File: src/rtl/byte_pack_pkg.sv
// Shared widths, types and lane mapping for the byte-to-word packer.
// Endianness selected by BYTE_PACK_SWAP_EN (defined: big-endian, undefined: little-endian).
package byte_pack_pkg;

    localparam int unsigned BYTES_PER_WORD = 4;
    localparam int unsigned BYTE_W         = 8;
    localparam int unsigned WORD_W         = BYTES_PER_WORD * BYTE_W;
    localparam int unsigned IDX_W          = 2;
    localparam int unsigned LANE_W         = 5;
    localparam int unsigned NBYTES_W       = 3;

    typedef logic [IDX_W-1:0]  idx_t;
    typedef logic [LANE_W-1:0] lane_t;

    localparam idx_t IDX_LAST = idx_t'(BYTES_PER_WORD - 1);

    // Bit position of the least significant bit of byte lane idx.
    function automatic lane_t lane_lsb(input idx_t idx);
`ifdef BYTE_PACK_SWAP_EN
        lane_lsb = lane_t'(WORD_W - BYTE_W) - lane_t'({idx, 3'b000});
`else
        lane_lsb = lane_t'({idx, 3'b000});
`endif
    endfunction

endpackage

File: src/rtl/byte_word_packer.sv
// Packs a valid/ready byte stream into 32-bit words, with early flush on in_last.
// Build option BYTE_PACK_SWAP_EN selects big-endian lane order.
module byte_word_packer
    import byte_pack_pkg::*;
#(
    parameter logic [7:0]  PAD_BYTE = 8'h00,
    parameter int unsigned CNT_W    = 16
) (
    input  logic                clk,
    input  logic                reset,
    input  logic [BYTE_W-1:0]   in_byte,
    input  logic                in_valid,
    input  logic                in_last,
    output logic                in_ready,
    output logic [WORD_W-1:0]   out_word,
    output logic [NBYTES_W-1:0] out_bytes,
    output logic                out_valid,
    input  logic                out_ready,
    output logic [CNT_W-1:0]    word_count
);

    localparam logic [WORD_W-1:0] PAD_WORD = {BYTES_PER_WORD{PAD_BYTE}};

    logic [WORD_W-1:0]   acc, acc_nxt;
    idx_t                idx, idx_nxt;
    logic [WORD_W-1:0]   word_nxt;
    logic [NBYTES_W-1:0] bytes_nxt;
    logic                valid_nxt;
    logic [CNT_W-1:0]    count_nxt;
    logic [WORD_W-1:0]   merged;
    logic                in_xfer;
    logic                out_xfer;
    logic                emit;

    // Write byte b into lane at; lanes not yet filled read as PAD_BYTE.
    function automatic logic [WORD_W-1:0] merge_word(
        input logic [WORD_W-1:0] acc_v,
        input idx_t              at,
        input logic [BYTE_W-1:0] b
    );
        logic [WORD_W-1:0] w;
        w = acc_v;
        for (int unsigned k = 0; k < BYTES_PER_WORD; k++) begin
            if (idx_t'(k) == at) begin
                w[lane_lsb(idx_t'(k)) +: BYTE_W] = b;
            end else if (idx_t'(k) > at) begin
                w[lane_lsb(idx_t'(k)) +: BYTE_W] = PAD_BYTE;
            end
        end
        return w;
    endfunction

    assign in_ready = !out_valid || out_ready;
    assign in_xfer  = in_valid && in_ready;
    assign out_xfer = out_valid && out_ready;
    assign emit     = in_xfer && ((idx == IDX_LAST) || in_last);
    assign merged   = merge_word(acc, idx, in_byte);

    // Next-state: an emit overrides a same-cycle drain so the output never bubbles.
    always_comb begin
        acc_nxt   = acc;
        idx_nxt   = idx;
        word_nxt  = out_word;
        bytes_nxt = out_bytes;
        valid_nxt = out_valid;
        count_nxt = word_count;

        if (out_xfer) begin
            valid_nxt = 1'b0;
        end

        if (emit) begin
            word_nxt  = merged;
            bytes_nxt = NBYTES_W'(idx) + NBYTES_W'(1);
            valid_nxt = 1'b1;
            idx_nxt   = '0;
            acc_nxt   = PAD_WORD;
            count_nxt = word_count + CNT_W'(1);
        end else if (in_xfer) begin
            acc_nxt = merged;
            idx_nxt = idx + idx_t'(1);
        end
    end

    always_ff @(posedge clk or posedge reset) begin
        if (reset) begin
            acc        <= '0;
            idx        <= '0;
            out_word   <= '0;
            out_bytes  <= '0;
            out_valid  <= 1'b0;
            word_count <= '0;
        end else begin
            acc        <= acc_nxt;
            idx        <= idx_nxt;
            out_word   <= word_nxt;
            out_bytes  <= bytes_nxt;
            out_valid  <= valid_nxt;
            word_count <= count_nxt;
        end
    end

endmodule

File: config.mk
export PLATFORM = ihp-sg13g2
export DESIGN_NAME = byte_word_packer
export DESIGN_NICKNAME = d
export VERILOG_FILES = /design/src/rtl/byte_pack_pkg.sv /design/src/rtl/byte_word_packer.sv
export SDC_FILE = /design/constraint.sdc
export NUM_CORES = 1
export LEC_CHECK = 0
export ABC_AREA = 1
export BUFFER_PORTS_ARGS = -buffer_cell sg13g2_buf_1
export CORE_UTILIZATION = 56
export CTS_BUF_LIST = sg13g2_buf_8
export DETAILED_ROUTE_END_ITERATION = 10
export PLACE_DENSITY = 0.93
export SYNTH_ARGS = -nofsm -noshare
export SYNTH_HDL_FRONTEND = slang
export SYNTH_SLANG_ARGS = --single-unit
File: constraint.sdc
create_clock -name clk -period 2.8 [get_ports clk]
set_input_delay 0.56 -clock clk [delete_from_list [all_inputs] [get_ports clk]]
set_output_delay 0.56 -clock clk [all_outputs]
set_load 0.01 [all_outputs]
==> results.py, run 1 <==
metrics = {
    "outcome": {
        "status": "finished with violations",
        "violations": "fanout limit",
    },
    "clock_tree": {
        "clock-sinks": 78,
        "cts_buffers": 17,
        "cts_buffer_depth": 2,
        "cts_setup_buffers": 0,
        "cts_hold_buf": 0,
        "clock_latency_ps": 220,
        "ctsResizeCount": 0,
        "clk_pin_slew_worst_paths_ps": 30,
        "cts_max_level": 4,
        "clock-root-buffer": "buf_8",
        "cts_tree": "built",
    },
    "timing": {
        "finalMaxSlewViolations": 0,
        "layout_min_cycle_time_ps": 1724,
        "rsz0062_at_grt": "false",
        "setup_viol": 0,
        "slew_headroom_pct": 90.65,
        "worstMarginPinSlew_ps": 234.5,
        "fin_crit_sh_pct": 61.56,
        "skew_ps": 2.424,
        "drv_fanout": 1,
        "timing.fmax_ghz": 0.5802,
        "finalHoldViolCount": 0,
        "final.setup.tns_ps": 0,
    },
    "grt": {
        "grtUsagemetal4_pct": 0.9508,
        "grt_use_total_pct": 8.355,
        "grt_antenna_before_repair": 0,
        "gr-usage-metal3_pct": 11.97,
        "grt_pass1_wl_um": 17680,
        "grt_max_degree": 17,
        "grt_pass1_vias": 2664,
        "top_usage_layer": "Metal2",
        "grt_overflow_total": 0,
        "grtUsagemetal2_pct": 21.89,
    },
    "floorplan": {
        "die_w_um": 137.6,
        "row_count": 26,
        "core_sq_um": 10050,
        "nWellTaps": 0,
        "initial_core_util_pct": 58.63,
        "die_y_um": 137.6,
        "pin_count": 66,
        "die-area_sq_um": 18930,
    },
    "drt": {
        "vias_per_cell": 6.122,
        "ant_nets": 0,
        "wl_metal4_um": 878,
        "firstDrtPassIters": 4,
        "post-route-drc-count": 0,
        "wl_metal2_um": 5657,
        "first_iter_violations": 257,
        "routedWlPerCell_um": 26.43,
        "wl_um": 11070,
        "vias": 2565,
        "route.metal3.wl_um": 4539,
    },
    "critical_path": {
        "cp_max_fo": 8,
        "worstPathRequired_ps": 2900,
        "reg2regPathDepth": 6,
        "r2r_setup_slack_ps": 1270,
        "critPathCaptureType": "flop",
        "worstSetupPathType": "in -> reg",
        "reg2reg_to": "out_word[3]",
        "r2r_start": "idx[1]",
        "cp.arrival_ps": 1830,
        "critPathLaunchType": "input port",
    },
    "synthesis": {
        "syn_avg_cell_area_sq_um": 18.82,
        "synth-seq-cells": 78,
        "ys_seq_area_share_pct": 64.87,
        "synthCells": 313,
        "yosysTopAreaCellShare_pct": 64.87,
        "synthesis.nets": 326,
        "synth_top_area_cell": "dfrbpq_1",
        "synth_area_sq_um": 5891,
        "synth.area.top_cells": "dfrbpq_1, o21ai_1, nand2_1, a22oi_1, a21oi_1",
        "synth_warnings": 1,
        "yosys_most_used_dff": "dfrbpq_1",
        "ys_types": 20,
    },
    "pwr": {
        "p_switching_uw": 592.8,
        "power.density_nw_per_um2": 428.4,
        "finalPower_uw": 2968,
        "pwr-share-clk_pct": 24.3,
        "leakage_uw": 0.2407,
        "pwr-share-seq_pct": 62.6,
        "swShare_pct": 19.97,
        "ir_drop_v": 0.002934,
        "p_int_uw": 2375,
        "power_frac_comb_pct": 13.1,
    },
    "hold_path": {
        "holdPathEnd": "word_count[14]",
        "min_from": "word_count[14]",
        "hold_path_depth": 1,
        "hold_path.class": "reg -> reg",
    },
    "final_layout": {
        "finalCoreUtilization_pct": 68.94,
        "syn_to_final_growth_pct": 17.59,
        "fin_cells": 419,
        "drive_gt1_share_pct": 5.012,
        "fin_nets": 432,
        "diodes": 0,
    },
    "placed_design": {
        "port_buffers": 65,
        "dp_cells": 400,
        "hpwl_um": 8422,
        "routabilityCongestion": 0.5186,
    },
    "job": {
        "maxCapViolations": 0,
    },
}
area by class of cell:
cell class / instances / area (sq um)
Fill cell: 445 / 3121
Multi-Input combinational cell: 193 / 1814
Inverter: 31 / 168.7
Sequential cell: 78 / 3821
Clock buffer: 17 / 401.0
Timing Repair Buffer: 98 / 711.2
Clock inverter: 2 / 10.89
registers in the layout (all words and copies together), names as in the netlist:
signal	count
out_word	32
idx	2
word_count	16
out_valid	1
acc	24
out_bytes	3
per-layer routing:
layer | vias to the layer above | part of all wire (%)
Metal5 | - | 0
Metal4 | 0 | 7.9
Metal3 | 114 | 41
Metal2 | 1131 | 51
Metal1 | 1320 | -
cell families after synthesis:
logic type | Yosys count | synth area share, %
AND/OR/NAND/NOR | 91 | 12.01
AO/OA/AOI/OAI | 80 | 12.80
flip-flops | 78 | 64.87
buffers and inverters | 42 | 4.343
XOR/XNOR | 13 | 3.203
multiplexers | 9 | 2.772
cells in the mapped netlist (all sizes together), types with 4 or more instances:
| master | instances |
|---|---|
| nor2 | 23 |
| xnor2 | 9 |
| o21ai | 45 |
| inv | 31 |
| nor2b | 4 |
| xor2 | 4 |
| mux2 | 9 |
| nand2 | 55 |
| a21oi | 19 |
| buf | 11 |
| dfrbpq | 78 |
| a22oi | 16 |
how the worst max path moves through the flow:
stage	to	slack, ps	start	depth (start not counted)
floorplan	acc[0]	680	reset	1
global placement	out_word[0]	980	out_ready	9
detailed placement	out_word[4]	900	out_ready	9
CTS	out_word[4]	1110	out_ready	9
global route	out_word[4]	1000	out_ready	9
finish	out_word[3]	1080	out_ready	9
cells in the final DEF (no fill, tap or decap):
cell type / instances
xnor2_1: 9
nor2_2: 1
nor3_1: 1
inv_1: 33
buf_1: 98
nor3_2: 1
buf_8: 17
dfrbpq_1: 78
nand4_1: 3
nand2_2: 2
a21oi_1: 19
o21ai_1: 45
nand2_1: 53
nand3_1: 3
nor2b_1: 4
nor2_1: 22
a22oi_1: 16
xor2_1: 4
or2_1: 1
mux2_1: 9
worst max-delay path, stage by stage:
cell     delay [ps]
buf_1            50
inv_1            40
nand2_2          50
nand2_2         120
nor2_2          150
buf_1           170
buf_1           200
buf_1           260
mux2_1          210
through the flow:
step,hold slack [ps],instance area [sq um],setup slack (ps)
detailed placement,282.7,6516,899.9
CTS,290.7,6927,1109
floorplan,268.2,5891,677.6
global route,301.6,6927,999.6
finish,288.3,6927,1076
global placement,267.5,6516,975.1
power groups by stage:
stage	registers, uW	logic, uW	clock network, uW
after floorplan	1890	193	0
after global placement	1860	375	0
after detailed placement	1870	390	0
after CTS	1860	397	729
after global routing	1870	441	773
final	1860	390	720
Power figures use the tool's default switching activity.
==> inputs of run 2 (changes only) <==
clock period = 1.6 ns   (was 2.8 ns; I/O delays follow)
==> run 2 against run 1 <==
Clock skew increased by 3.2 ps. Hold slack is essentially flat. Global-route usage rose by 0.37 points. Critical path depth decreased by 1. The flow still finishes with violations (fanout limit). Cell count increased by 1.4%.
==> results.py, run 2 (same netlist as run 1, synthesis figures left out) <==
metrics = {
    "pwr": {
        "pwr-share-clk_pct": 24.4,
        "swShare_pct": 20.27,
        "power_frac_comb_pct": 13.3,
        "p_switching_uw": 1058,
        "ir_drop_v": 0.008175,
        "power.density_nw_per_um2": 748.1,
        "leakage_uw": 0.2368,
        "p_int_uw": 4160,
        "pwr-share-seq_pct": 62.4,
    },
    "timing": {
        "fin_crit_sh_pct": 87.69,
        "layout_min_cycle_time_ps": 1403,
        "finalHoldViolCount": 0,
        "final.setup.tns_ps": 0,
        "setup_viol": 0,
        "slew_headroom_pct": 89.00,
        "rsz0062_at_grt": "false",
        "worstMarginPinSlew_ps": 275.8,
        "finalMaxSlewViolations": 0,
        "timing.fmax_ghz": 0.7127,
        "final.setup.worst_slack_ps": 197.0,
        "skew_ps": 5.577,
        "drv_fanout": 1,
    },
    "final_layout": {
        "final_cell_mix": "buf_1, dfrbpq_1, nand2_1, o21ai_1, inv_1",
        "nFillCells": 443,
        "top_regs": "out_word (32), acc (24), word_count (16)",
        "final_common_cell": "buf_1",
        "largest_register_ffs": 32,
        "regMostFlops": "out_word",
        "seq_area_sq_um": 3821,
        "syn_to_final_growth_pct": 18.39,
        "diodes": 0,
        "drive_gt1_share_pct": 5.412,
        "multiInputGateArea_sq_um": 1814,
        "final_cell_area_sq_um": 6975,
        "fin_nets": 438,
    },
    "floorplan": {
        "die_y_um": 137.6,
        "initial_core_util_pct": 58.63,
        "core_sq_um": 10050,
        "die_w_um": 137.6,
        "die-area_sq_um": 18930,
        "pin_count": 66,
        "nWellTaps": 0,
        "row_count": 26,
    },
    "grt": {
        "grt_max_degree": 17,
        "grt_pass1_wl_um": 18430,
        "grt_use_total_pct": 8.723,
        "grt_overflow_total": 0,
        "grt_antenna_before_repair": 0,
        "grt_pass1_vias": 2791,
    },
    "hold_path": {
        "holdPathEnd": "out_bytes[0]",
        "hold_path_depth": 2,
        "hold_path.class": "reg -> reg",
        "min_from": "out_bytes[0]",
    },
    "clock_tree": {
        "cts_max_level": 4,
        "clock-sinks": 78,
        "cts_buffer_depth": 2,
        "clock_latency_ps": 230,
        "cts_buffers": 17,
        "cts_tree": "built",
        "clock-root-buffer": "buf_8",
        "clk_pin_slew_worst_paths_ps": 30,
        "cts_hold_buf": 0,
        "ctsResizeCount": 0,
        "cts_setup_buffers": 0,
    },
    "outcome": {
        "status": "finished with violations",
        "violations": "fanout limit",
    },
    "critical_path": {
        "worstSetupPathType": "reg -> reg",
        "r2r_start": "idx[1]",
        "worstPathRequired_ps": 1710,
        "reg2regPathDepth": 8,
        "r2r_setup_slack_ps": 200,
        "reg2reg_to": "word_count[8]",
        "critPathLaunchType": "flop",
        "critPathCaptureType": "flop",
        "cp_max_fo": 8,
        "cp.arrival_ps": 1510,
    },
    "drt": {
        "routedWlPerCell_um": 27.20,
        "firstDrtPassIters": 4,
        "post-route-drc-count": 0,
        "wl_um": 11560,
        "vias_per_cell": 6.393,
        "first_iter_violations": 213,
        "vias": 2717,
        "ant_nets": 0,
    },
    "placed_design": {
        "dpl-instance-area_sq_um": 6563,
        "routabilityCongestion": 0.5130,
        "port_buffers": 65,
        "hpwl_um": 8446,
        "pre_cts_slack_ps": 124.1,
    },
    "job": {
        "maxCapViolations": 0,
    },
}
[run 2: cell count changes in the layout (fill, tap and decap cells not counted), sizes merged]
cell / previous run / this run
buf: 115 / 121
[run 2: worst max-delay path by stage]
stage,start,end,slack (ps),depth (start not counted)
5_1_grt,idx[0],word_count[13],40,6
4_1_cts,idx[0],word_count[13],230,6
6_report,idx[1],word_count[8],200,8
3_5_place_dp,out_ready,word_count[13],120,9
2_1_floorplan,out_ready,word_count[14],180,9
3_3_place_gp,out_ready,word_count[14],180,9
[run 2: per-layer routing]
metal	GRT usage (%)	vias up	wire, um
Metal4	0.5363	8	773
Metal5	0	-	34
Metal3	12.78	133	4887
Metal1	-	1330	-
Metal2	22.94	1246	5866
[run 2: layout make-up]
| cell class | instances | area share, % |
|---|---|---|
| timing repair buffer | 104 | 10.85 |
| multi-input combinational | 193 | 26.01 |
| clock buffer | 17 | 5.749 |
| clock inverter | 2 | 0.1561 |
| sequential | 78 | 54.79 |
| inverter | 31 | 2.445 |
[run 2: stage by stage]
step	util, %	total power, uW	instances	hold slack (ps)
after floorplan	-	3641	313	268.2
after global placement	65.31	3920	406	268.5
after detailed placement	65.31	3962	406	271.1
after CTS	69.41	5237	425	289.6
after global routing	69.41	5415	425	304.4
final	69.41	5218	425	288.1
[run 2: power groups by stage]
stage / clock network, uW / registers (uW) / logic (uW)
final: 1270 / 3250 / 693
after global routing: 1360 / 3280 / 780
after CTS: 1280 / 3260 / 703
after detailed placement: 0 / 3270 / 687
after global placement: 0 / 3260 / 661
after floorplan: 0 / 3300 / 337
[run 2: critical path, cell delays in order (launching register included)]
cell and delay, ps:
dfrbpq_1 250, a21oi_1 160, nor2_2 100, buf_1 110, buf_1 170, nand2_1 120
nor2_1 150, nand2_1 120, xnor2_1 110
==> inputs of run 3 (changes only) <==
CORE_UTILIZATION = 55   (was 56)
CTS_BUF_LIST = sg13g2_buf_8 sg13g2_buf_16   (was sg13g2_buf_8)
PLACE_DENSITY = 0.92   (was 0.93)
==> run 3 against run 2 <==
The run still ends with fanout limit unresolved. Critical path type unchanged. Cell count is the same. Final area up 5.0%. Die area increased by 1.3%.
==> results.py, run 3 (same netlist as run 1, synthesis figures left out) <==
metrics = {
    "timing": {
        "finalHoldViolCount": 0,
        "whs_ps": 253.3,
        "timing.fmax_ghz": 0.7276,
        "drv_fanout": 1,
        "layout_min_cycle_time_ps": 1374,
        "rsz0062_at_grt": "false",
        "fin_crit_sh_pct": 85.90,
        "worstMarginPinSlew_ps": 243.0,
        "slew_headroom_pct": 90.31,
        "final.setup.worst_slack_ps": 225.6,
        "final.setup.tns_ps": 0,
        "setup_viol": 0,
        "finalMaxSlewViolations": 0,
        "skew_ps": 3.431,
    },
    "floorplan": {
        "initial_core_util_pct": 55.93,
        "die_y_um": 138.5,
        "row_count": 27,
        "die_w_um": 138.5,
        "nWellTaps": 0,
        "core_sq_um": 10530,
        "die-area_sq_um": 19180,
        "pin_count": 66,
    },
    "drt": {
        "firstDrtPassIters": 4,
        "first_iter_violations": 220,
        "routedWlPerCell_um": 27.12,
        "post-route-drc-count": 0,
        "vias_per_cell": 6.254,
        "vias": 2658,
        "wl_um": 11530,
        "wl_metal4_um": 800,
        "ant_nets": 0,
        "route.metal3.wl_um": 4440,
        "wl_metal2_um": 6275,
    },
    "pwr": {
        "power.density_nw_per_um2": 826.1,
        "p_switching_uw": 1168,
        "swShare_pct": 19.31,
        "leakage_uw": 0.2585,
        "power_frac_comb_pct": 11.5,
        "pwr-share-clk_pct": 34.6,
        "p_int_uw": 4881,
        "ir_drop_v": 0.005945,
        "pwr-share-seq_pct": 53.9,
    },
    "grt": {
        "grt_use_total_pct": 8.745,
        "top_usage_layer": "Metal2",
        "grt_antenna_before_repair": 0,
        "grt_max_degree": 17,
        "grt_pass1_vias": 2710,
        "grt_pass1_wl_um": 18500,
        "grtUsagemetal4_pct": 0.4618,
        "gr-usage-metal3_pct": 11.59,
        "grt_overflow_total": 0,
        "grtUsagemetal2_pct": 24.70,
    },
    "critical_path": {
        "cp.arrival_ps": 1540,
        "worstSetupPathType": "reg -> reg",
        "cp_max_fo": 6,
        "worstPathRequired_ps": 1770,
        "critPathCaptureType": "flop",
        "critPathLaunchType": "flop",
    },
    "clock_tree": {
        "cts_setup_buffers": 0,
        "clk_pin_slew_worst_paths_ps": 30,
        "cts_hold_buf": 0,
        "cts_buffer_depth": 2,
        "ctsResizeCount": 0,
        "clock_latency_ps": 290,
        "cts_buffers": 17,
        "clock-root-buffer": "buf_8",
        "cts_max_level": 4,
        "clock-sinks": 78,
        "cts_tree": "built",
    },
    "placed_design": {
        "pre_cts_slack_ps": 93.50,
        "port_buffers": 65,
        "hpwl_um": 8782,
        "dp_cells": 406,
        "routabilityCongestion": 0.4738,
    },
    "final_layout": {
        "final_common_cell": "buf_1",
        "top_regs": "out_word (32), acc (24), word_count (16)",
        "fin_cells": 425,
        "drive_gt1_share_pct": 5.412,
        "largest_register_ffs": 32,
        "regMostFlops": "out_word",
        "finalCoreUtilization_pct": 69.53,
        "fin_nets": 438,
        "nFillCells": 448,
        "final_cell_mix": "buf_1, dfrbpq_1, nand2_1, o21ai_1, inv_1",
        "syn_to_final_growth_pct": 24.30,
        "diodes": 0,
    },
    "outcome": {
        "status": "finished with violations",
        "violations": "fanout limit",
    },
    "job": {
        "maxCapViolations": 0,
    },
    "hold_path": {
        "hold_path.class": "in -> reg",
    },
}
## run 3: worst max-delay path, cell delays in order (launching register included)
cell      delay [ps]
dfrbpq_1         260
a21oi_1          170
nor2_2           140
nand4_1          180
nor3_2           210
nand4_1          170
xnor2_1          130
## run 3: metrics by stage
step                total power [uW]  instance area [sq um]
floorplan                       3641                   5893
global placement                3918                   6563
detailed placement              3970                   6563
CTS                             6085                   7323
global route                    6270                   7323
finish                          6049                   7323
## run 3: path summary, 6_finish.rpt
kind                           startpoint             end  slack, ps  cells past startpoint
setup / recovery                   idx[0]  word_count[15]        230                      6
hold / removal                  out_ready       out_valid        250                      4
setup reg to reg                   idx[0]  word_count[15]        230                      6
hold reg to reg            word_count[15]  word_count[15]        290                      1
max in group asynchronous           reset    out_bytes[0]        830                      4
min in group asynchronous           reset  word_count[12]        280                      2
## run 3: power groups by stage
stage | sequential (uW) | combinational, uW | clock, uW
floorplan | 3300 | 337 | 0
global placement | 3260 | 659 | 0
detailed placement | 3280 | 693 | 0
CTS | 3260 | 707 | 2120
global route | 3290 | 778 | 2200
finish | 3260 | 697 | 2090
## run 3: area by class of cell
type | instances | area [sq um] | area share, %
Clock buffer | 17 | 749.3 | 10.23
Clock inverter | 2 | 10.89 | 0.1487
Inverter | 31 | 170.6 | 2.329
Sequential cell | 78 | 3821 | 52.18
Multi-Input combinational cell | 193 | 1814 | 24.78
Timing Repair Buffer | 104 | 756.6 | 10.33
## run 3: layer usage
| metal | vias up | part of all wire (%) |
|---|---|---|
| Metal1 | 1337 | - |
| Metal2 | 1201 | 54 |
| Metal3 | 118 | 39 |
| Metal4 | 2 | 6.9 |
| Metal5 | - | 0.078 |
